The PDK used here is IHP SG13G2 with a modified .lib file: the timing, capacitance and power values were changed, while the .lef, .gds and wire RC files are unchanged. All results below are for the modified .lib, and differ from what the original PDK gives.

File: config.mk
export PLATFORM = ihp-sg13g2
export DESIGN_NAME = mem_arbiter
export DESIGN_NICKNAME = d
export VERILOG_FILES = /design/src/rtl/mem_arbiter.sv
export SDC_FILE = /design/constraint.sdc
export NUM_CORES = 1
export LEC_CHECK = 0
export BUFFER_PORTS_ARGS = -buffer_cell sg13g2_buf_2
export CAP_MARGIN = 20
export CORE_ASPECT_RATIO = 0.75
export CORE_MARGIN = 22
export CORE_UTILIZATION = 33
export DETAILED_ROUTE_END_ITERATION = 6
export HOLD_SLACK_MARGIN = 0.06
export LIB_FILES = /design/modified/sg13g2_stdcell_typ_1p20V_25C.lib
export PLACE_DENSITY = 0.91
export SLEW_MARGIN = 10
export SYNTH_ARGS = -nofsm -noshare
export SYNTH_HDL_FRONTEND = slang
export SYNTH_SLANG_ARGS = --single-unit
File: constraint.sdc
create_clock -name clk_i -period 1.35 [get_ports clk_i]
set_input_delay 0.0675 -clock clk_i [delete_from_list [all_inputs] [get_ports clk_i]]
set_output_delay 0.0675 -clock clk_i [all_outputs]
set_load 0.01 [all_outputs]
File: src/rtl/mem_arbiter.sv
// Two-master arbiter (instruction fetch, load/store) in front of a single-port memory.
// One transaction in flight at a time; data has priority, bounded by a starvation counter.
module mem_arbiter #(
  parameter int ADDR_WIDTH     = 32,
  parameter int DATA_WIDTH     = 32,
  parameter int MAX_DATA_BURST = 4
) (
  input  logic                    clk_i,
  input  logic                    rst_i,
  input  logic                    instr_req_i,
  input  logic [ADDR_WIDTH-1:0]   instr_addr_i,
  output logic                    instr_gnt_o,
  output logic                    instr_rvalid_o,
  output logic [DATA_WIDTH-1:0]   instr_rdata_o,
  input  logic                    data_req_i,
  input  logic                    data_we_i,
  input  logic [DATA_WIDTH/8-1:0] data_be_i,
  input  logic [ADDR_WIDTH-1:0]   data_addr_i,
  input  logic [DATA_WIDTH-1:0]   data_wdata_i,
  output logic                    data_gnt_o,
  output logic                    data_rvalid_o,
  output logic [DATA_WIDTH-1:0]   data_rdata_o,
  output logic                    mem_req_o,
  output logic                    mem_we_o,
  output logic [DATA_WIDTH/8-1:0] mem_be_o,
  output logic [ADDR_WIDTH-1:0]   mem_addr_o,
  output logic [DATA_WIDTH-1:0]   mem_wdata_o,
  input  logic                    mem_gnt_i,
  input  logic                    mem_rvalid_i,
  input  logic [DATA_WIDTH-1:0]   mem_rdata_i
);

  // state  | meaning
  // IDLE   | arbitrating; request presented to memory combinationally
  // WAIT_I | fetch granted, waiting for mem_rvalid_i
  // WAIT_D | load/store granted, waiting for mem_rvalid_i
  typedef enum logic [1:0] {IDLE, WAIT_I, WAIT_D} state_t;

  localparam logic [3:0] BURST_LIMIT = 4'(MAX_DATA_BURST);

  state_t     state_q, state_d;
  logic [3:0] burst_q, burst_d;
  logic       sel_data, sel_instr;

  always_ff @(posedge clk_i) begin
    if (rst_i) begin
      state_q <= IDLE;
      burst_q <= 4'd0;
    end else begin
      state_q <= state_d;
      burst_q <= burst_d;
    end
  end

  always_comb begin
    state_d        = state_q;
    burst_d        = burst_q;
    sel_data       = data_req_i && !(instr_req_i && (burst_q == BURST_LIMIT));
    sel_instr      = instr_req_i && !sel_data;
    instr_gnt_o    = 1'b0;
    instr_rvalid_o = 1'b0;
    instr_rdata_o  = '0;
    data_gnt_o     = 1'b0;
    data_rvalid_o  = 1'b0;
    data_rdata_o   = '0;
    mem_req_o      = 1'b0;
    mem_we_o       = 1'b0;
    mem_be_o       = '0;
    mem_addr_o     = '0;
    mem_wdata_o    = '0;

    // Outputs are forced quiet while reset is held, even though state only clears on the edge.
    if (!rst_i) begin
      unique case (state_q)
        IDLE: begin
          mem_req_o = sel_data || sel_instr;
          if (sel_data) begin
            mem_we_o    = data_we_i;
            mem_be_o    = data_be_i;
            mem_addr_o  = data_addr_i;
            mem_wdata_o = data_wdata_i;
          end else if (sel_instr) begin
            mem_be_o   = '1;
            mem_addr_o = instr_addr_i;
          end
          instr_gnt_o = mem_gnt_i && sel_instr;
          data_gnt_o  = mem_gnt_i && sel_data;

          if (instr_gnt_o) begin
            state_d = WAIT_I;
          end else if (data_gnt_o) begin
            state_d = WAIT_D;
          end

          if (instr_gnt_o || !instr_req_i) begin
            burst_d = 4'd0;
          end else if (data_gnt_o && (burst_q != BURST_LIMIT)) begin
            burst_d = burst_q + 4'd1;
          end
        end
        WAIT_I: begin
          if (mem_rvalid_i) begin
            instr_rvalid_o = 1'b1;
            instr_rdata_o  = mem_rdata_i;
            state_d        = IDLE;
          end
        end
        WAIT_D: begin
          if (mem_rvalid_i) begin
            data_rvalid_o = 1'b1;
            data_rdata_o  = mem_rdata_i;
            state_d       = IDLE;
          end
        end
        default: state_d = IDLE;
      endcase
    end
  end

endmodule
File: ihp-sg13g2_excerpts/config.mk
# Some lines of ihp-sg13g2/config.mk
# A value set with ?= is a default, which the design's own settings replace.
export DONT_USE_CELLS += \
sg13g2_lgcp_1 \
sg13g2_sighold \
sg13g2_slgcp_1 \
sg13g2_dfrbp_2
export CORE_MARGIN ?= 17.5
export PLACE_DENSITY ?= 0.65
export MIN_ROUTING_LAYER    ?= Metal2
export MAX_ROUTING_LAYER    ?= Metal5
File: ihp-sg13g2_excerpts/tech.lef
# Some lines of ihp-sg13g2/lef/sg13g2_tech.lef
LAYER Metal2
  TYPE ROUTING ;
  DIRECTION VERTICAL ;
  PITCH 0.48 ;
  WIDTH 0.20 ;
END Metal2
LAYER Metal3
  TYPE ROUTING ;
  DIRECTION HORIZONTAL ;
  PITCH 0.42 ;
  WIDTH 0.20 ;
END Metal3
LAYER Metal4
  TYPE ROUTING ;
  DIRECTION VERTICAL ;
  PITCH 0.48 ;
  WIDTH 0.20 ;
END Metal4
LAYER Metal5
  TYPE ROUTING ;
  DIRECTION HORIZONTAL ;
  PITCH 0.42 ;
  WIDTH 0.20 ;
END Metal5
# Some lines of ihp-sg13g2/lef/sg13g2_stdcell.lef
SITE CoreSite
  CLASS CORE ;
  SIZE 0.48 BY 3.78 ;
END CoreSite
File: ihp-sg13g2_excerpts/setRC.tcl
# Some lines of ihp-sg13g2/setRC.tcl
# kohm/um and pF/um, for estimates until the routed wires are extracted.
set_layer_rc -layer Metal2 -resistance 2.53519E-03 -capacitance 1.69121E-04
set_layer_rc -layer Metal3 -resistance 1.54329E-03 -capacitance 1.82832E-04
set_layer_rc -layer Metal4 -resistance 6.31424E-04 -capacitance 1.66454E-04
set_layer_rc -layer Metal5 -resistance 6.84051E-04 -capacitance 8.57431E-05
set_wire_rc -signal -resistance 2.07259E-03 -capacitance 1.73072E-04
set_wire_rc -clock -resistance 2.48603E-03 -capacitance 1.44812E-04
File: ihp-sg13g2_excerpts/modified/cells.lib
/* modified .lib (not the original values) */
/* An excerpt, not the whole library; the values are the modified ones that the flow read. It holds,
   for a selection of cell families, the type with the most total area after synthesis (run 1). Some
   cells of the worst setup path after layout (run 1) are included. Some of that path's arcs have
   their delay table, with only the index points near the path's slews and loads. Further tables are
   examples, with their first few index points only. Other cells, attributes and tables are omitted.
   */
/* /design/modified/sg13g2_stdcell_typ_1p20V_25C.lib (modified) */
library (sg13g2_stdcell_typ_1p20V_25C) {
  delay_model : table_lookup;
  capacitive_load_unit (1,pf);
  leakage_power_unit : "1pW";
  time_unit : "1ns";
  voltage_unit : "1V";
  nom_voltage : 1.2;
  power_lut_template (POWER_7x7ds1) {
    variable_1 : input_transition_time;
    variable_2 : total_output_net_capacitance;
  }
  lu_table_template (TIMING_DELAY_7x7ds1) {
    variable_1 : input_net_transition;
    variable_2 : total_output_net_capacitance;
  }
  cell (sg13g2_a21oi_1) {
    area : 9.072;
    cell_leakage_power : 59.528;
    pin (Y) {
      direction : "output";
      function : "!((A1*A2)+B1)";
      timing () {
        related_pin : "A1";
        timing_sense : negative_unate;
        timing_type : combinational;
        cell_rise (TIMING_DELAY_7x7ds1) {
          index_1 ("0.0186, 0.0966");
          index_2 ("0.001, 0.0234");
          values ( \
            "0.0431574, 0.164407", \
            "0.066836, 0.194269" \
          );
        }
      }
      internal_power () {
        related_pin : "B1";
        rise_power (POWER_7x7ds1) {
          index_1 ("0.0186, 0.0966");
          index_2 ("0.001, 0.0234, 0.039");
          values ( \
            "0.00337331, 0.00404636, 0.00398427", \
            "0.0032839, 0.00367202, 0.00374426" \
          );
        }
      }
    }
    pin (A1) {
      direction : "input";
      capacitance : 0.00379754;
    }
    pin (A2) {
      direction : "input";
      capacitance : 0.00384236;
    }
    pin (B1) {
      direction : "input";
      capacitance : 0.00362665;
    }
  }
  cell (sg13g2_and2_1) {
    area : 9.072;
    cell_leakage_power : 118.345;
    pin (X) {
      direction : "output";
      function : "(A*B)";
      internal_power () {
        related_pin : "B";
        rise_power (POWER_7x7ds1) {
          index_1 ("0.0186, 0.0966, 0.174");
          index_2 ("0.001, 0.0234");
          values ( \
            "0.00826413, 0.00868977", \
            "0.0080034, 0.00838443", \
            "0.00795591, 0.00827352" \
          );
        }
      }
    }
    pin (A) {
      direction : "input";
      capacitance : 0.00272054;
    }
    pin (B) {
      direction : "input";
      capacitance : 0.00271365;
    }
  }
  cell (sg13g2_and3_2) {
    area : 12.7008;
    pin (X) {
      direction : "output";
      function : "(A*B*C)";
      timing () {
        related_pin : "C";
        timing_sense : positive_unate;
        timing_type : combinational;
        cell_rise (TIMING_DELAY_7x7ds1) {
          index_1 ("0.0186, 0.0966");
          index_2 ("0.001, 0.0468, 0.078");
          values ( \
            "0.11751, 0.201086, 0.24356", \
            "0.145731, 0.229567, 0.272382" \
          );
        }
      }
    }
    pin (A) {
      direction : "input";
      capacitance : 0.00273327;
    }
    pin (B) {
      direction : "input";
      capacitance : 0.00270064;
    }
    pin (C) {
      direction : "input";
      capacitance : 0.00270479;
    }
  }
  cell (sg13g2_buf_1) {
    area : 7.2576;
    cell_leakage_power : 69.4997;
    pin (X) {
      direction : "output";
      function : "A";
    }
    pin (A) {
      direction : "input";
      capacitance : 0.0024671;
    }
  }
  cell (sg13g2_buf_2) {
    area : 9.072;
    pin (X) {
      direction : "output";
      function : "A";
      timing () {
        related_pin : "A";
        timing_sense : positive_unate;
        timing_type : combinational;
        cell_rise (TIMING_DELAY_7x7ds1) {
          index_1 ("0.0186, 0.0966");
          index_2 ("0.001, 0.0468, 0.078");
          values ( \
            "0.0482187, 0.108534, 0.146172", \
            "0.0804172, 0.141662, 0.179258" \
          );
        }
      }
    }
    pin (A) {
      direction : "input";
      capacitance : 0.00285499;
    }
  }
  cell (sg13g2_dfrbpq_1) {
    area : 48.9888;
    cell_leakage_power : 393.097;
    pin (Q) {
      direction : "output";
      function : "IQ";
      timing () {
        related_pin : "CLK";
        timing_sense : non_unate;
        timing_type : rising_edge;
        cell_rise (TIMING_DELAY_7x7ds1) {
          index_1 ("0.0186, 0.0966");
          index_2 ("0.001, 0.0234");
          values ( \
            "0.221963, 0.31461", \
            "0.275314, 0.368777" \
          );
        }
      }
    }
    pin (CLK) {
      direction : "input";
      capacitance : 0.00368367;
    }
    pin (D) {
      direction : "input";
      capacitance : 0.00188809;
    }
    pin (RESET_B) {
      direction : "input";
      capacitance : 0.00676526;
    }
    ff (IQ,IQN) {
      clear : "RESET_B'";
      clocked_on : "CLK";
      next_state : "D";
    }
  }
  cell (sg13g2_inv_1) {
    area : 5.4432;
    cell_leakage_power : 32.1316;
    pin (Y) {
      direction : "output";
      function : "!(A)";
      timing () {
        related_pin : "A";
        timing_sense : negative_unate;
        timing_type : combinational;
        cell_rise (TIMING_DELAY_7x7ds1) {
          index_1 ("0.0186, 0.0966, 0.174");
          index_2 ("0.001, 0.0234");
          values ( \
            "0.0215929, 0.0891417", \
            "0.0418251, 0.133748", \
            "0.0519323, 0.169082" \
          );
        }
      }
    }
    pin (A) {
      direction : "input";
      capacitance : 0.00278143;
    }
  }
  cell (sg13g2_nand3_1) {
    area : 9.072;
    cell_leakage_power : 94.1596;
    pin (Y) {
      direction : "output";
      function : "!(A*B*C)";
      timing () {
        related_pin : "A";
        timing_sense : negative_unate;
        timing_type : combinational;
        cell_rise (TIMING_DELAY_7x7ds1) {
          index_1 ("0.0186, 0.0966");
          index_2 ("0.001, 0.0234, 0.039");
          values ( \
            "0.0240815, 0.084024, 0.124668", \
            "0.0463365, 0.124426, 0.166377" \
          );
        }
      }
      internal_power () {
        related_pin : "C";
        rise_power (POWER_7x7ds1) {
          index_1 ("0.0186, 0.0966, 0.174");
          index_2 ("0.001, 0.0234");
          values ( \
            "0.00265434, 0.00266779", \
            "0.00241473, 0.00254738", \
            "0.00248232, 0.00248372" \
          );
        }
      }
    }
    pin (A) {
      direction : "input";
      capacitance : 0.00342693;
    }
    pin (B) {
      direction : "input";
      capacitance : 0.00358129;
    }
    pin (C) {
      direction : "input";
      capacitance : 0.00354521;
    }
  }
  cell (sg13g2_nor2b_2) {
    area : 12.7008;
    pin (Y) {
      direction : "output";
      function : "!(A+!B_N)";
      timing () {
        related_pin : "A";
        timing_sense : negative_unate;
        timing_type : combinational;
        cell_fall (TIMING_DELAY_7x7ds1) {
          index_1 ("0.0186, 0.0966, 0.174");
          index_2 ("0.001, 0.0468, 0.078");
          values ( \
            "0.0290757, 0.110507, 0.162822", \
            "0.0569785, 0.177497, 0.234068", \
            "0.0716609, 0.227875, 0.293985" \
          );
        }
      }
    }
    pin (A) {
      direction : "input";
      capacitance : 0.00680598;
    }
    pin (B_N) {
      direction : "input";
      capacitance : 0.00321656;
    }
  }
  cell (sg13g2_nor3_2) {
    area : 16.3296;
    cell_leakage_power : 196.853;
    pin (Y) {
      direction : "output";
      function : "!(A+B+C)";
    }
    pin (A) {
      direction : "input";
      capacitance : 0.00691163;
    }
    pin (B) {
      direction : "input";
      capacitance : 0.00690216;
    }
    pin (C) {
      direction : "input";
      capacitance : 0.00668622;
    }
  }
  cell (sg13g2_o21ai_1) {
    area : 9.072;
    cell_leakage_power : 93.7136;
    pin (Y) {
      direction : "output";
      function : "!((A1+A2)*B1)";
      timing () {
        related_pin : "A1";
        timing_sense : negative_unate;
        timing_type : combinational;
        cell_rise (TIMING_DELAY_7x7ds1) {
          index_1 ("0.0186, 0.0966, 0.174");
          index_2 ("0.001, 0.0234, 0.039");
          values ( \
            "0.0942465, 0.315314, 0.466687", \
            "0.134441, 0.361005, 0.512778", \
            "0.160576, 0.400109, 0.552437" \
          );
        }
      }
    }
    pin (A1) {
      direction : "input";
      capacitance : 0.00404586;
    }
    pin (A2) {
      direction : "input";
      capacitance : 0.00400872;
    }
    pin (B1) {
      direction : "input";
      capacitance : 0.00385156;
    }
  }
  cell (sg13g2_or2_1) {
    area : 9.072;
    cell_leakage_power : 65.4901;
    pin (X) {
      direction : "output";
      function : "(A+B)";
      timing () {
        related_pin : "A";
        timing_sense : positive_unate;
        timing_type : combinational;
        cell_rise (TIMING_DELAY_7x7ds1) {
          index_1 ("0.0186, 0.0966, 0.174");
          index_2 ("0.001, 0.0234");
          values ( \
            "0.055803, 0.121118", \
            "0.0925951, 0.158428", \
            "0.116322, 0.183015" \
          );
        }
      }
    }
    pin (A) {
      direction : "input";
      capacitance : 0.00303656;
    }
    pin (B) {
      direction : "input";
      capacitance : 0.00282546;
    }
  }
  cell (sg13g2_tiehi) {
    area : 7.2576;
    cell_leakage_power : 44.7109;
    pin (L_HI) {
      direction : "output";
      function : "1";
    }
  }
  cell (sg13g2_xnor2_1) {
    area : 14.5152;
    cell_leakage_power : 192.819;
    pin (Y) {
      direction : "output";
      function : "!(A^B)";
      timing () {
        related_pin : "A";
        timing_sense : non_unate;
        timing_type : combinational;
        cell_rise (TIMING_DELAY_7x7ds1) {
          index_1 ("0.0186, 0.0966, 0.174");
          index_2 ("0.001, 0.0234, 0.039");
          values ( \
            "0.0407971, 0.139811, 0.20726", \
            "0.0614534, 0.163937, 0.231659", \
            "0.0742854, 0.184775, 0.253082" \
          );
        }
      }
    }
    pin (A) {
      direction : "input";
      capacitance : 0.00500339;
    }
    pin (B) {
      direction : "input";
      capacitance : 0.0045286;
    }
  }
}
# results with the modified .lib
# == After elaboration in Yosys (flattened, before gate mapping) ==
# Cells that the tools add are included.
# classes
add_sub_neg,1
n_eq_ne,6
mux,36
reduce_logical,16
# ops
cell,n
two-way mux 32 bit,12
two-way mux 4 bit,6
two-way mux 1 bit,14
logical AND 1 bit,6
two-way mux 2 bit,3
adder 4 x 1 -> 4 bit (second input constant),1
== test 4 x 3 -> 1 bit (second input constant),1
!= test 4 x 3 -> 1 bit (second input constant),1
one-hot mux 2 bit (2 select lines),1
AND reduction 2 bit,2
zero test 1 bit,3
!= test 3 bit (second input constant),1
== test 2 x 1 -> 1 bit (second input constant),1
== test 2 bit (second input constant),1
zero test 2 bit,1
logical OR 1 bit,2
!= test 2 x 1 -> 1 bit (second input constant),1
nonzero test 2 bit,1
OR reduction 2 bit,1
# word_totals
reg_bits,6
inputBits,139
output_inout_bits,138
wordCells,61

# == Logic depth before layout (Yosys ltp) ==
# Gate-level depths: netlist (run 1).
# depth
ltp_word,10
depth_mapped,7
ltp_nobuf,4

# == Worst setup path before layout (run 1) ==
# Ideal clock, no wire load.
# synth_timing
kind,flip-flop to flip-flop
start,register state_q[0]
end,register burst_q[3]
setup_ps,192
arrival_ps,966
required_ps,1158
setup_slack_ps,192
stages_incl_launch_ff,5
n_path_buf,0
synth_period_minus_slack_ps,1158
path_cell_list,dfrbpq_1 > nor2_2 > nand4_1 > o21ai_1 > o21ai_1
# synth_between
elab_chain_cells,2
# synth_lines
element,line_no,rtl
"start, declared",41,"state_t state_q, state_d;"
"start signal, assigned",50,state_q <= state_d;
zero test 2 bit,74,unique case (state_q)
AND reduction 2 bit (no source line),-,
"end signal, assigned",51,burst_q <= burst_d;
"end, declared",42,"logic [3:0] burst_q, burst_d;"
# No other way between the ends.
# A chain may end at the register's enable or synchronous reset.

# == Worst setup path after layout (run 1) ==
# layout_timing
start,register burst_q[0]
end,output port mem_wdata_o[10]
# layout_between
elab_chain_cells,7
# layout_lines
element,line_no,rtl
== test 4 x 3 -> 1 bit,58,sel_data = data_req_i && !(instr_req_i && (burst_q == BURST_LIMIT));
logical AND 1 bit,58,
zero test 1 bit,58,
logical AND 1 bit,58,
two-way mux 32 bit,77,if (sel_data) begin
two-way mux 32 bit,74,
two-way mux 32 bit,73,if (!rst_i) begin
"end, declared",27,"output logic [DATA_WIDTH-1:0] mem_wdata_o,"
# No other way between the ends.

# == Cells and area after synthesis (run 1), for the excerpt's cell types ==
# synth_cells_by_type
lib_cell,n,total_area_um2
and2_1,99,898.1
nand3_1,67,607.8
a21oi_1,40,362.9
dfrbpq_1,6,293.9
buf_1,20,145.2
inv_1,11,59.9
nor3_2,2,32.7
o21ai_1,3,27.2
or2_1,2,18.1
xnor2_1,1,14.5
buf_2,1,9.1
tiehi,1,7.3
other types (16),37,469.9
all cells,290,2946.6

# == Worst setup path after layout (run 1), arc by arc ==
# Extracted parasitics: loads include the wires, and delays are computed at the effective capacitance, not at the whole load.
# layout_path_start
kind,flip-flop to output port
launch_clk_at_ns,0.1416
# layout_arcs
lib_cell,arc,edge_in_out,input_wire_delay_ns,input_transition_ns,fanout,load_pF,arc_delay_ns,out_arrival_ns
dfrbpq_1,CLK->Q,rise->rise,0.0000,0.0318,2,0.0126,0.2789,0.4205
buf_1,A->X,rise->rise,0.0001,0.0850,5,0.0279,0.1344,0.5550
nor2b_2,A->Y,rise->fall,0.0008,0.1031,2,0.0087,0.0789,0.6347
nand3_1,A->Y,fall->rise,0.0000,0.0514,2,0.0096,0.0594,0.6941
and3_2,C->X,rise->rise,0.0000,0.0624,3,0.0238,0.1748,0.8690
buf_8,A->X,rise->rise,0.0003,0.0694,8,0.0313,0.0795,0.9487
buf_1,A->X,rise->rise,0.0003,0.0261,6,0.0224,0.0993,1.0484
and2_1,B->X,rise->rise,0.0002,0.0844,1,0.0055,0.1042,1.1527
buf_2,A->X,rise->rise,0.0001,0.0339,1,0.0162,0.0744,1.2272
# layout_capture
arrival_ns,1.2275
required_ns,1.2825
setup_slack_ns,0.0550

# results with the modified .lib
==> results.md, run 1 <==
- Status: complete, no violations
- CP dominant cell by count: buf_1
- Finished Layout Cells: around 600
- Largest net degree at the start of global routing: 9
- Hold_buf cts: 0
- CTS sink cnt: 6
- Power density over the cells: between 200 and 250 nW/um2
- Final ANT Viol Nets: 0
- DR WL/cell: 27.8 um
- Number of fillers in the final layout: between 500 and 600
- Peak VDD IR: around 0.007 V
- Crit path max-delay cell type: dfrbpq_1
- DR WL Metal4: about 550 um
- Worst hold slack: 168 ps
- Max-fanout violation count: 0
- Crit path kind: reg -> out
- Port Buffers: approximately 280
- WL Metal2: just under 9000 um
- Nets: roughly 740
- Min-Delay Path Class: in -> reg
- Worst EP arrival: around 1200 ps
- Minimum clock period: approximately 1300 ps
- TritonCTS Buffers: 3
- Total number of vias: just over 3000
- Cell Area, Placed: 5590 um2
- Starting Density: between 30% and 40%
- Top cell type's share of synthesized area: between 30% and 40%
- Die Height: approximately 130 um
- TritonRoute pass-1 iters: 4
- WL final: ~17000 um
- Top cells by area, synth: and2_1 (30%), nand3_1 (21%), a21oi_1 (12%), dfrbpq_1 (10%), buf_1 (4.9%)
- Final worst-path cycle share: between 90% and 100%
- CP Cell Sequence: buf_1 -> nor2b_2 -> nand3_1 -> and3_2 -> buf_8 -> buf_1 -> and2_1 -> buf_2
- WP data required: between 1000 and 1500 ps
- Multiplexer share of the synthesized area: 0%
- Row cnt: 21
- Setup crit start kind: flop
- Layout cell share with drive strength beyond 1: 51.9%
- Area growth from synthesis to layout: 94.6%
- Top Metal Used: Metal4
- Post-route cell area: between 5000 and 6000 um2
- Vias in the first global route: ~3000
- Hpwl dp: around 15000 um
- Yosys top cell by area: and2_1
- Reg2Reg Setup Slack: 140 ps
- Mapped cell area: slightly below 3000 um2
- Sequential share of the synthesized area: approximately a tenth
- Yosys cell types: 28
- Crit path capture type: output pin
- First-pass GRT wire length: 23300 um
- Clock buffer depth: 2
- Gr usage total: 11.0%
- Simple-Gate Fraction of Synth Area: between 60% and 70%
- TritonCTS clock tree: built
- Final Max Slew Viols: 0
- Hold Fails Final Rpt: 0
- # diodes: 0
- Post-synthesis compound-gate area fraction: approximately 14%
- Setup violators final: 0
- Worst skew pair latency: approximately 140 ps
- Xor and xnor area share after synthesis: less than 1%
- Synth warn: 1
- CTS clock-pin slew for the worst setup and hold paths: ~30 ps
- Die X: 153 um
- DRC violations left: 0
- I/O pin cnt: around 280
- Syn Area/Cell: roughly 10 um2
- Crit Path Max Fanout: 8
- Final Util: roughly 66%
- Setup TNS: 0 ps
- Pleak: roughly 170 nW
- Ys flop type: dfrbpq_1
- Skew final: ~4 ps
- Placed Cells: between 500 and 600
- GPL Wtd Cong: 0.670
- Tightest Pin Transition: 430 ps
- DRT iter0 DRCs: 120
- H-Tree Depth: 1
- Largest stage delay, worst path: approximately 280 ps
- Gate Count Post-Synth: slightly below 300
- Most frequent cell after synthesis: and2_1
- Initial antenna violation count: 0
- Synth cell count leaders: and2_1 (99), nand3_1 (67), a21oi_1 (40)
- Max Freq: just under 800 MHz
- Main combinational cell family by area after synthesis: simple AND/OR/NAND/NOR gates
- Die Area: between 15000 and 20000 um2
- Clock root buffer: buf_4
- Metal3 wire length: between 7000 and 8000 um
- FF+latch count, synth: 6
- Avg Vias per Cell: between 5 and 6
- Core ar.: just under 9000 um2
- Grt ovf: 0
- Tapcell count: 0
- Max-cap violation count: 0
- Max-slew headroom: a little over 80%
-- power breakdown --
group | switching (mW) | internal [mW]
clock | 0.0549 | 0.124
sequential | 0.00343 | 0.369
combinational | 0.252 | 0.371
-- cell type report --
cell class | count | area, um2 | share of cell area (%)
flip-flops and latches | 6 | 299 | 5.22
clock buffers | 3 | 43.5 | 0.759
inverters | 11 | 59.9 | 1.04
repair buffers | 335 | 3010 | 52.5
multi-input cells | 242 | 2280 | 39.7
tie cells | 6 | 43.5 | 0.759
-- repair_timing --
item / 4_1_cts / 5_1_grt
setup buffers: 2 / 6
pin swaps: 2 / 3
gates resized for setup: 5 / 13
setup endpoints to repair: 71 / 116
-- layer usage --
layer / global-route usage, % / vias up
Metal5: 0 / -
Metal4: 0.436 / 0
Metal3: 16.7 / 94
Metal2: 28.4 / 1360
Metal1: - / 1591
-- cell families after synthesis --
family	after synthesis
other	1
flip-flops	6
buffers and inverters	41
AO/OA/AOI/OAI	45
XOR/XNOR	2
AND/OR/NAND/NOR	195
-- critical path: cells and delay by family, from the launching register on --
kind / cells / cell delay [ps]
and+or+nand+nor: 4 / 410
buffers and inverters: 4 / 380
DFF: 1 / 280
-- layout by cell type (no fill, tap or decap) --
master      n
a21oi_1    40
and3_1      1
xnor2_1     1
and4_1      1
dfrbpq_1    3
nand3_1    67
buf_4       8
nand2b_2    1
nand3b_1    1
nor2_1      3
nor3_1      2
o21ai_1     3
buf_1      39
buf_2     290
nand4_1     3
nor3_2      3
or2_1       2
a21o_2      1
and3_2      1
nand2b_1    1
a21o_1      1
nor2_2      2
and2_1     99
tiehi       6
nor4_1      1
nor2b_2     2
nor4_2      1
nand2_1     4
dfrbpq_2    3
buf_8       1
inv_1      11
xor2_1      1
-- flip-flops by register name, indices dropped and copies added (netlist names) --
signal / flops
burst_q: 4
state_q: 2
-- final timing paths --
check | from | end | cells after the start
max | burst_q[0] | mem_wdata_o[10] | 8
min reg2reg | burst_q[1] | burst_q[1] | 2
min | mem_gnt_i | state_q[1] | 2
max reg2reg | state_q[1] | burst_q[3] | 4
-- metrics by stage --
stage / worst slack (ps) / total power, mW
6_report: 55.0 / 1.17
5_1_grt: -16.6 / 1.23
4_1_cts: 1.35 / 1.17
3_5_place_dp: 93.3 / 0.983
3_3_place_gp: 120 / 0.967
2_1_floorplan: 192 / 0.611
Note: power is estimated with default switching activity, not from simulation.
==> run 2, diff against run 1 <==
CORE_UTILIZATION = 34   (was 33)
CTS_BUF_LIST = sg13g2_buf_2   (was unset)
PLACE_DENSITY = 0.94   (was 0.91)
# results with the modified .lib
==> run 2 against run 1 <==
Effect of this change:
- global-route usage up 0.70 points
- flip-flop and latch count unchanged
- count of clock-buffer cells in the layout unchanged
- first-iteration DRC count up 27%
- final area unchanged
- maximum frequency down 2.4%
==> results.md, run 2 (synthesized netlist as in run 1, its figures left out) <==
- GPL Wtd Cong: 0.690 (+3.1%)
- RSZ-0062 raised after global routing: true
- CTS clock-pin slew for the worst setup and hold paths: 40 ps (about the same)
- Min-Delay Path Class: in -> reg
- Core ar.: 8500 um2 (-1.8%)
- Hold_buf cts: 0 (unchanged)
- Commonest non-fill, non-tap cell in the layout: buf_2
- Crit Path Max Fanout: 8 (unchanged)
- PnR Total Power: 1.12 mW (-4.3%)
- Avg Vias per Cell: 5.28 (+4.6%)
- Largest regs: burst_q (4), state_q (2)
- Final worst-path cycle share: 98.3% (+2.4 points)
- Clock root buffer: buf_2
- Status: complete, no violations
- Power density over the cells: 196 nW/um2 (-4.3%)
- DRC violations left: 0 (unchanged)
- Crit path kind: reg -> out
- I/O pin cnt: 277 (unchanged)
- Peak VDD IR: 0.00441 V (-36%)
- Row cnt: 21 (unchanged)
- Layout cell share with drive strength beyond 1: 51.7% (-0.17 points)
- TritonRoute pass-1 iters: 4 (unchanged)
- Vias in the first global route: 3047 (+2.0%)
- CTS sink cnt: 6 (unchanged)
- Final ANT Viol Nets: 0 (unchanged)
- WP data required: 1280 ps (about the same)
- Hold path start: mem_rvalid_i
- Grt ovf: 0 (unchanged)
- Final Max Slew Viols: 0 (unchanged)
- Finished Layout Cells: 605 (+0.33%)
- Max-fanout violation count: 0 (unchanged)
- TritonCTS clock tree: built
- Skew final: 0.263 ps (-3.66 ps)
- WL final: 17500 um (+4.4%)
- Area growth from synthesis to layout: 94.6% (unchanged)
- Worst EP arrival: 1260 ps (+30 ps)
- Max FFs per register: 4 (unchanged)
- Minimum clock period: 1330 ps (+32.2 ps)
- Most frequent cells in the layout: buf_2 (294), and2_1 (99), nand3_1 (67)
- R2R cell count: 6 (+2)
- Min-Delay Endpoint: state_q[1]
- Hold Path Depth: 3 (+1)
- Top reg by flops: burst_q
- Clock buffer depth: 2 (unchanged)
- Setup violators final: 0 (unchanged)
- Nets: 746 (+0.27%)
- Setup crit start kind: flop
- Die X: 151 um (-1.1%)
- Starting Density: 34.7% (+0.61 points)
- Reg2reg start: state_q[1]
- Final Util: 67.5% (+1.2 points)
- Pleak: 164 nW (-1.5%)
- Die Area: 18900 um2 (-2.0%)
- Initial antenna violation count: 0 (unchanged)
- Die Height: 125 um (-0.97%)
- Max Freq: 753 MHz (-2.4%)
- Hpwl dp: 15600 um (+3.5%)
- Gr usage total: 11.7% (+0.70 points)
- Max-slew headroom: 85.1% (+2.3 points)
- Tapcell count: 0 (unchanged)
- Port Buffers: 276 (unchanged)
- Total number of vias: 3195 (+4.9%)
- Largest net degree at the start of global routing: 9 (unchanged)
- Max-cap violation count: 0 (unchanged)
- Tightest Pin Transition: 373 ps (-57.1 ps)
- Crit path capture type: output pin
- Hold Fails Final Rpt: 0 (unchanged)
- Worst skew pair latency: 130 ps (about the same)
- DR WL/cell: 28.9 um (+4.0%)
- Setup TNS: 0 ps (unchanged)
- TritonCTS Buffers: 3 (unchanged)
- H-Tree Depth: 1 (unchanged)
- # diodes: 0 (unchanged)
- DRT iter0 DRCs: 152 (+27%)
- First-pass GRT wire length: 24200 um (+4.0%)
- Worst R2R End: burst_q[3]
- Reg2Reg Setup Slack: 90 ps (-50 ps)
- Placed Cells: 594 (+0.34%)
[run 2: cell count changes in the layout (fill, tap and decap cells not counted), sizes merged]
cell	change
buf	+2
[run 2: layout make-up]
| type | count | area, um2 |
|---|---|---|
| tie | 6 | 43.5 |
| inverter | 11 | 59.9 |
| sequential | 6 | 303 |
| timing repair buffer | 337 | 3030 |
| multi-input combinational | 242 | 2270 |
| clock buffer | 3 | 27.2 |
| fill | 459 | 2760 |
[run 2: worst max path at each step]
stage / cells past startpoint / end / startpoint / slack, ps
finish: 8 / mem_wdata_o[17] / burst_q[0] / 20
global route: 8 / mem_wdata_o[17] / burst_q[0] / -50
CTS: 7 / mem_addr_o[22] / state_q[0] / 0.1
detailed placement: 8 / mem_addr_o[22] / burst_q[0] / 40
global placement: 8 / mem_addr_o[8] / burst_q[0] / 130
floorplan: 4 / burst_q[3] / state_q[0] / 190
[run 2: routing by layer]
layer	global-route usage [%]	wire length [um]	up-vias
Metal1	-	-	1603
Metal2	29.8	9050	1457
Metal3	18.2	7740	135
Metal4	0.245	695	0
Metal5	0	0	-
[run 2: what timing repair did]
| action | CTS | global route |
|---|---|---|
| resized for setup | 9 | 15 |
| setup buffers | 0 | 8 |
| pin swaps | 0 | 7 |
| setup endpoints to repair | 49 | 109 |
[run 2: worst max-delay path: stages, from the launching register on]
cell      delay (ps)
dfrbpq_2         280
buf_2            100
nor2b_2          110
nand3_1          150
and3_1           140
buf_2             80
buf_1            110
and2_1           100
buf_2             70
[run 2: report_power, final]
| part | internal (mW) | total (mW) | switching (mW) |
|---|---|---|---|
| clock | 0.0672 | 0.117 | 0.0501 |
| combinational | 0.373 | 0.634 | 0.261 |
| sequential | 0.369 | 0.372 | 0.00347 |
| total | 0.809 | 1.12 | 0.315 |
[run 2: through the flow]
step | instance area, um2 | hold WS (ps) | setup WS, ps
detailed placement | 5590 | 303 | 41.8
floorplan | 2980 | 196 | 192
global route | 5730 | 159 | -45.2
global placement | 5590 | 305 | 130
finish | 5730 | 161 | 22.8
CTS | 5640 | 159 | 0.128
==> run 3, diff against run 2 <==
ABC_AREA = 1   (was unset)
CORE_UTILIZATION = 35   (was 34)
PLACE_DENSITY = 0.92   (was 0.94)
# results with the modified .lib
==> run 3 against run 2 <==
Effect of this change:
- critical path depth grew 3
- sequential share of layout area shrank 0.61 points
- flip-flop and latch count is the same
- worst setup slack lost 22 ps
- core utilization grew 5.8 points
- sequential power grew 3%
- maximum frequency shrank 1.7%
- synthesized cell count grew 36%
- die area grew 4.9%
- global-route usage shrank 0.56 points
- worst hold slack lost 57 ps
- largest cell class unchanged
==> results.md, run 3 <==
- Status: complete, no violations
- Top cells by area, synth: nand2_1 (25%), inv_1 (20%), a21oi_1 (11%), nand3_1 (11%), nand2_2 (10%)
- Clock buffer depth: 2 (unchanged)
- Power density over the cells: 197 nW/um2 (+0.29%)
- Post-synthesis compound-gate area fraction: 13.5% (-0.60 points)
- Reg2reg start: burst_q[2]
- Multi-input gate area: 2210 um2 (-2.7%)
- Hold Path Depth: 2 (-1)
- CP delay by family, top: simple AND/OR/NAND/NOR gates
- Tightest Pin Transition: 256 ps (-117 ps)
- Grt ovf: 0 (unchanged)
- DRT iter0 DRCs: 201 (+32%)
- Hold_buf cts: 0 (unchanged)
- Top reg by flops: burst_q
- Gate Count Post-Synth: 393 (+36%)
- Synth cell count leaders: inv_1 (120), nand2_1 (113), a21oi_1 (40), nand3_1 (40), nand2_2 (31)
- Syn Area/Cell: 8.28 um2 (-19%)
- Max FFs per register: 4 (unchanged)
- Crit Path Max Fanout: 5 (-3)
- Max-fanout violation count: 0 (unchanged)
- DRC violations left: 0 (unchanged)
- Final Max Slew Viols: 0 (unchanged)
- Main combinational cell family by area after synthesis: simple AND/OR/NAND/NOR gates
- Die Height: 127 um (+2.3%)
- Total number of vias: 3458 (+8.2%)
- First-pass GRT wire length: 24300 um (+0.30%)
- Commonest non-fill, non-tap cell in the layout: buf_2
- Min-Delay Endpoint: burst_q[3]
- Reg2Reg Setup Slack: 80 ps (about the same)
- Worst EP arrival: 1280 ps (+20 ps)
- Initial antenna violation count: 0 (unchanged)
- Placed Cells: 693 (+17%)
- DR WL/cell: 25.5 um (-12%)
- Number of fillers in the final layout: 431 (-6.1%)
- CP Cell Sequence: nand2_1 -> inv_1 -> nand3_1 -> nand2_2 -> inv_4 -> nor2_2 -> buf_8 -> buf_8 -> nand2_2 -> a21oi_2 -> buf_2
- Layout cell share with drive strength beyond 1: 52.3% (+0.57 points)
- Critical path buffers and inverters: 5 (+1)
- Die X: 155 um (+2.5%)
- Hold path start: rst_i
- TritonRoute pass-1 iters: 5 (+1)
- Vias in the first global route: 3179 (+4.3%)
- Skew final: 0.274 ps (+0.0114 ps)
- Finished Layout Cells: 715 (+18%)
- Top cell type's share of synthesized area: 25.2% (-5.3 points)
- Port Buffers: 276 (unchanged)
- Crit path max-delay cell type: dfrbpq_2
- WP data required: 1280 ps (about the same)
- Largest regs: burst_q (4), state_q (2)
- Pleak: 150 nW (-8.1%)
- Xor and xnor area share after synthesis: 0.446% (-0.54 points)
- Avg Vias per Cell: 4.84 (-8.4%)
- Crit path capture type: output pin
- Worst skew pair latency: 130 ps (about the same)
- Hpwl dp: 15700 um (+1.0%)
- Yosys top cell by area: nand2_1
- # diodes: 0 (unchanged)
- Max-slew headroom: 89.8% (+4.7 points)
- Cell Area, Placed: 5930 um2 (+6.1%)
- PnR Total Power: 1.27 mW (+13%)
- Sequential share of the synthesized area: 9.04% (-0.94 points)
- Hold Fails Final Rpt: 0 (unchanged)
- TritonCTS Buffers: 3 (unchanged)
- FF+latch count, synth: 6 (unchanged)
- Mapped cell area: 3250 um2 (+10%)
- Tapcell count: 0 (unchanged)
- Clock root buffer: buf_2
- Setup violators final: 0 (unchanged)
- I/O pin cnt: 277 (unchanged)
- Starting Density: 37.0% (+2.3 points)
- RSZ-0062 raised after global routing: true
- R2R cell count: 9 (+3)
- TritonCTS clock tree: built
- Worst R2R End: burst_q[2]
- Peak VDD IR: 0.00431 V (-2.3%)
- CTS clock-pin slew for the worst setup and hold paths: 40 ps (about the same)
- WL final: 18200 um (+4.2%)
- Most frequent cell after synthesis: inv_1
- Max Freq: 741 MHz (-1.7%)
- Row cnt: 21 (unchanged)
- Yosys cell types: 16 (-43%)
- H-Tree Depth: 1 (unchanged)
- CTS sink cnt: 6 (unchanged)
- Largest stage delay, worst path: 270 ps (about the same)
- Ys flop type: dfrbpq_1
- Nets: 856 (+15%)
- Gr usage total: 11.1% (-0.56 points)
- Post-route cell area: 6450 um2 (+12%)
- Synth warn: 1 (unchanged)
- Setup crit start kind: flop
- Minimum clock period: 1350 ps (+22.4 ps)
- Max-cap violation count: 0 (unchanged)
- Final worst-path cycle share: 100% (+1.7 points)
- Most frequent cells in the layout: buf_2 (294), inv_1 (120), nand2_1 (110)
- Min-Delay Path Class: in -> reg
- Simple-Gate Fraction of Synth Area: 49.6% (-12 points)
- Final ANT Viol Nets: 0 (unchanged)
- GPL Wtd Cong: 0.650 (-5.9%)
- Die Area: 19800 um2 (+4.9%)
- Area growth from synthesis to layout: 98.2%
- Core ar.: 8800 um2 (+3.6%)
- Multiplexer share of the synthesized area: 0% (unchanged)
- Crit path kind: reg -> out
- FF/Latch Area: 301 um2 (-0.60%)
- Largest net degree at the start of global routing: 9 (unchanged)
## run 3: cell count changes in the layout (fill, tap and decap cells not counted), moves of 7 or more
cell,before,now
inv_1,11,120
nand2_1,4,110
and2_1,99,0
nand2_2,0,34
nand3_1,67,40
a21oi_1,40,16
a21oi_2,0,24
buf_1,41,34
buf_8,2,9
## run 3: kinds of logic (layout without fill, tap and decap cells)
family                    Yosys count  count (layout)
AOI/OAI and AO/OA                  48              48
other                               1               6
DFF                                 6               6
buffers and inverters             144             461
xor gates and xnor gates            1               1
and+or+nand+nor                   193             193
## run 3: repair_timing
item	4_1_cts	5_1_grt
cloned	0	0
setup endpoints to repair	49	86
setup buffers	10	9
pin swaps	4	9
resized for setup	10	47
## run 3: per-stage QoR
stage / setup slack (ps) / utilization, % / hold slack, ps / setup TNS (ps)
after floorplan: 202 / - / 135 / 0
after global placement: 155 / 67.4 / 231 / 0
after detailed placement: 30.2 / 67.4 / 241 / 0
after CTS: -7.78 / 69.0 / 98.9 / -17.5
after global routing: -81.8 / 73.2 / 102 / -1490
final: 0.400 / 73.2 / 103 / 0
## run 3: how the worst max path moves through the flow
| stage | from | endpoint | slack [ps] | cells after the start |
|---|---|---|---|---|
| final | burst_q[2] | mem_addr_o[11] | 0.4 | 11 |
| after global routing | burst_q[0] | mem_addr_o[28] | -80 | 10 |
| after CTS | burst_q[1] | mem_addr_o[5] | -8 | 10 |
| after detailed placement | burst_q[0] | mem_addr_o[11] | 30 | 10 |
| after global placement | burst_q[0] | mem_addr_o[12] | 160 | 10 |
| after floorplan | burst_q[0] | mem_addr_o[10] | 200 | 8 |
## run 3: power by group
part | internal (mW) | switching, mW | total [mW]
registers | 0.379 | 0.00532 | 0.384
logic | 0.428 | 0.342 | 0.770
clock network | 0.0671 | 0.0464 | 0.114
total | 0.874 | 0.394 | 1.27
## run 3: layout make-up
class	instances	share of cell area, %
inverters	122	10.5
repair buffers	336	49.5
multi-input cells	242	34.3
clock buffers	3	0.422
flip-flops and latches	6	4.67
tie cells	6	0.675
## run 3: metal layers
metal | vias to the layer above | routed length, um | global-route usage [%]
Metal1 | 1770 | - | -
Metal2 | 1547 | 9670 | 28.7
Metal3 | 141 | 7830 | 17.3
Metal4 | 0 | 714 | 0
Metal5 | - | 0 | 0
## run 3: worst reg2reg max path, stage delays in order, from the launching register on
cell	delay (ps)
dfrbpq_2	270
nand2_1	60
inv_1	50
nand3_1	120
nand2_2	70
buf_1	150
a21oi_1	180
nand2b_1	130
nand3_1	50
inv_1	30
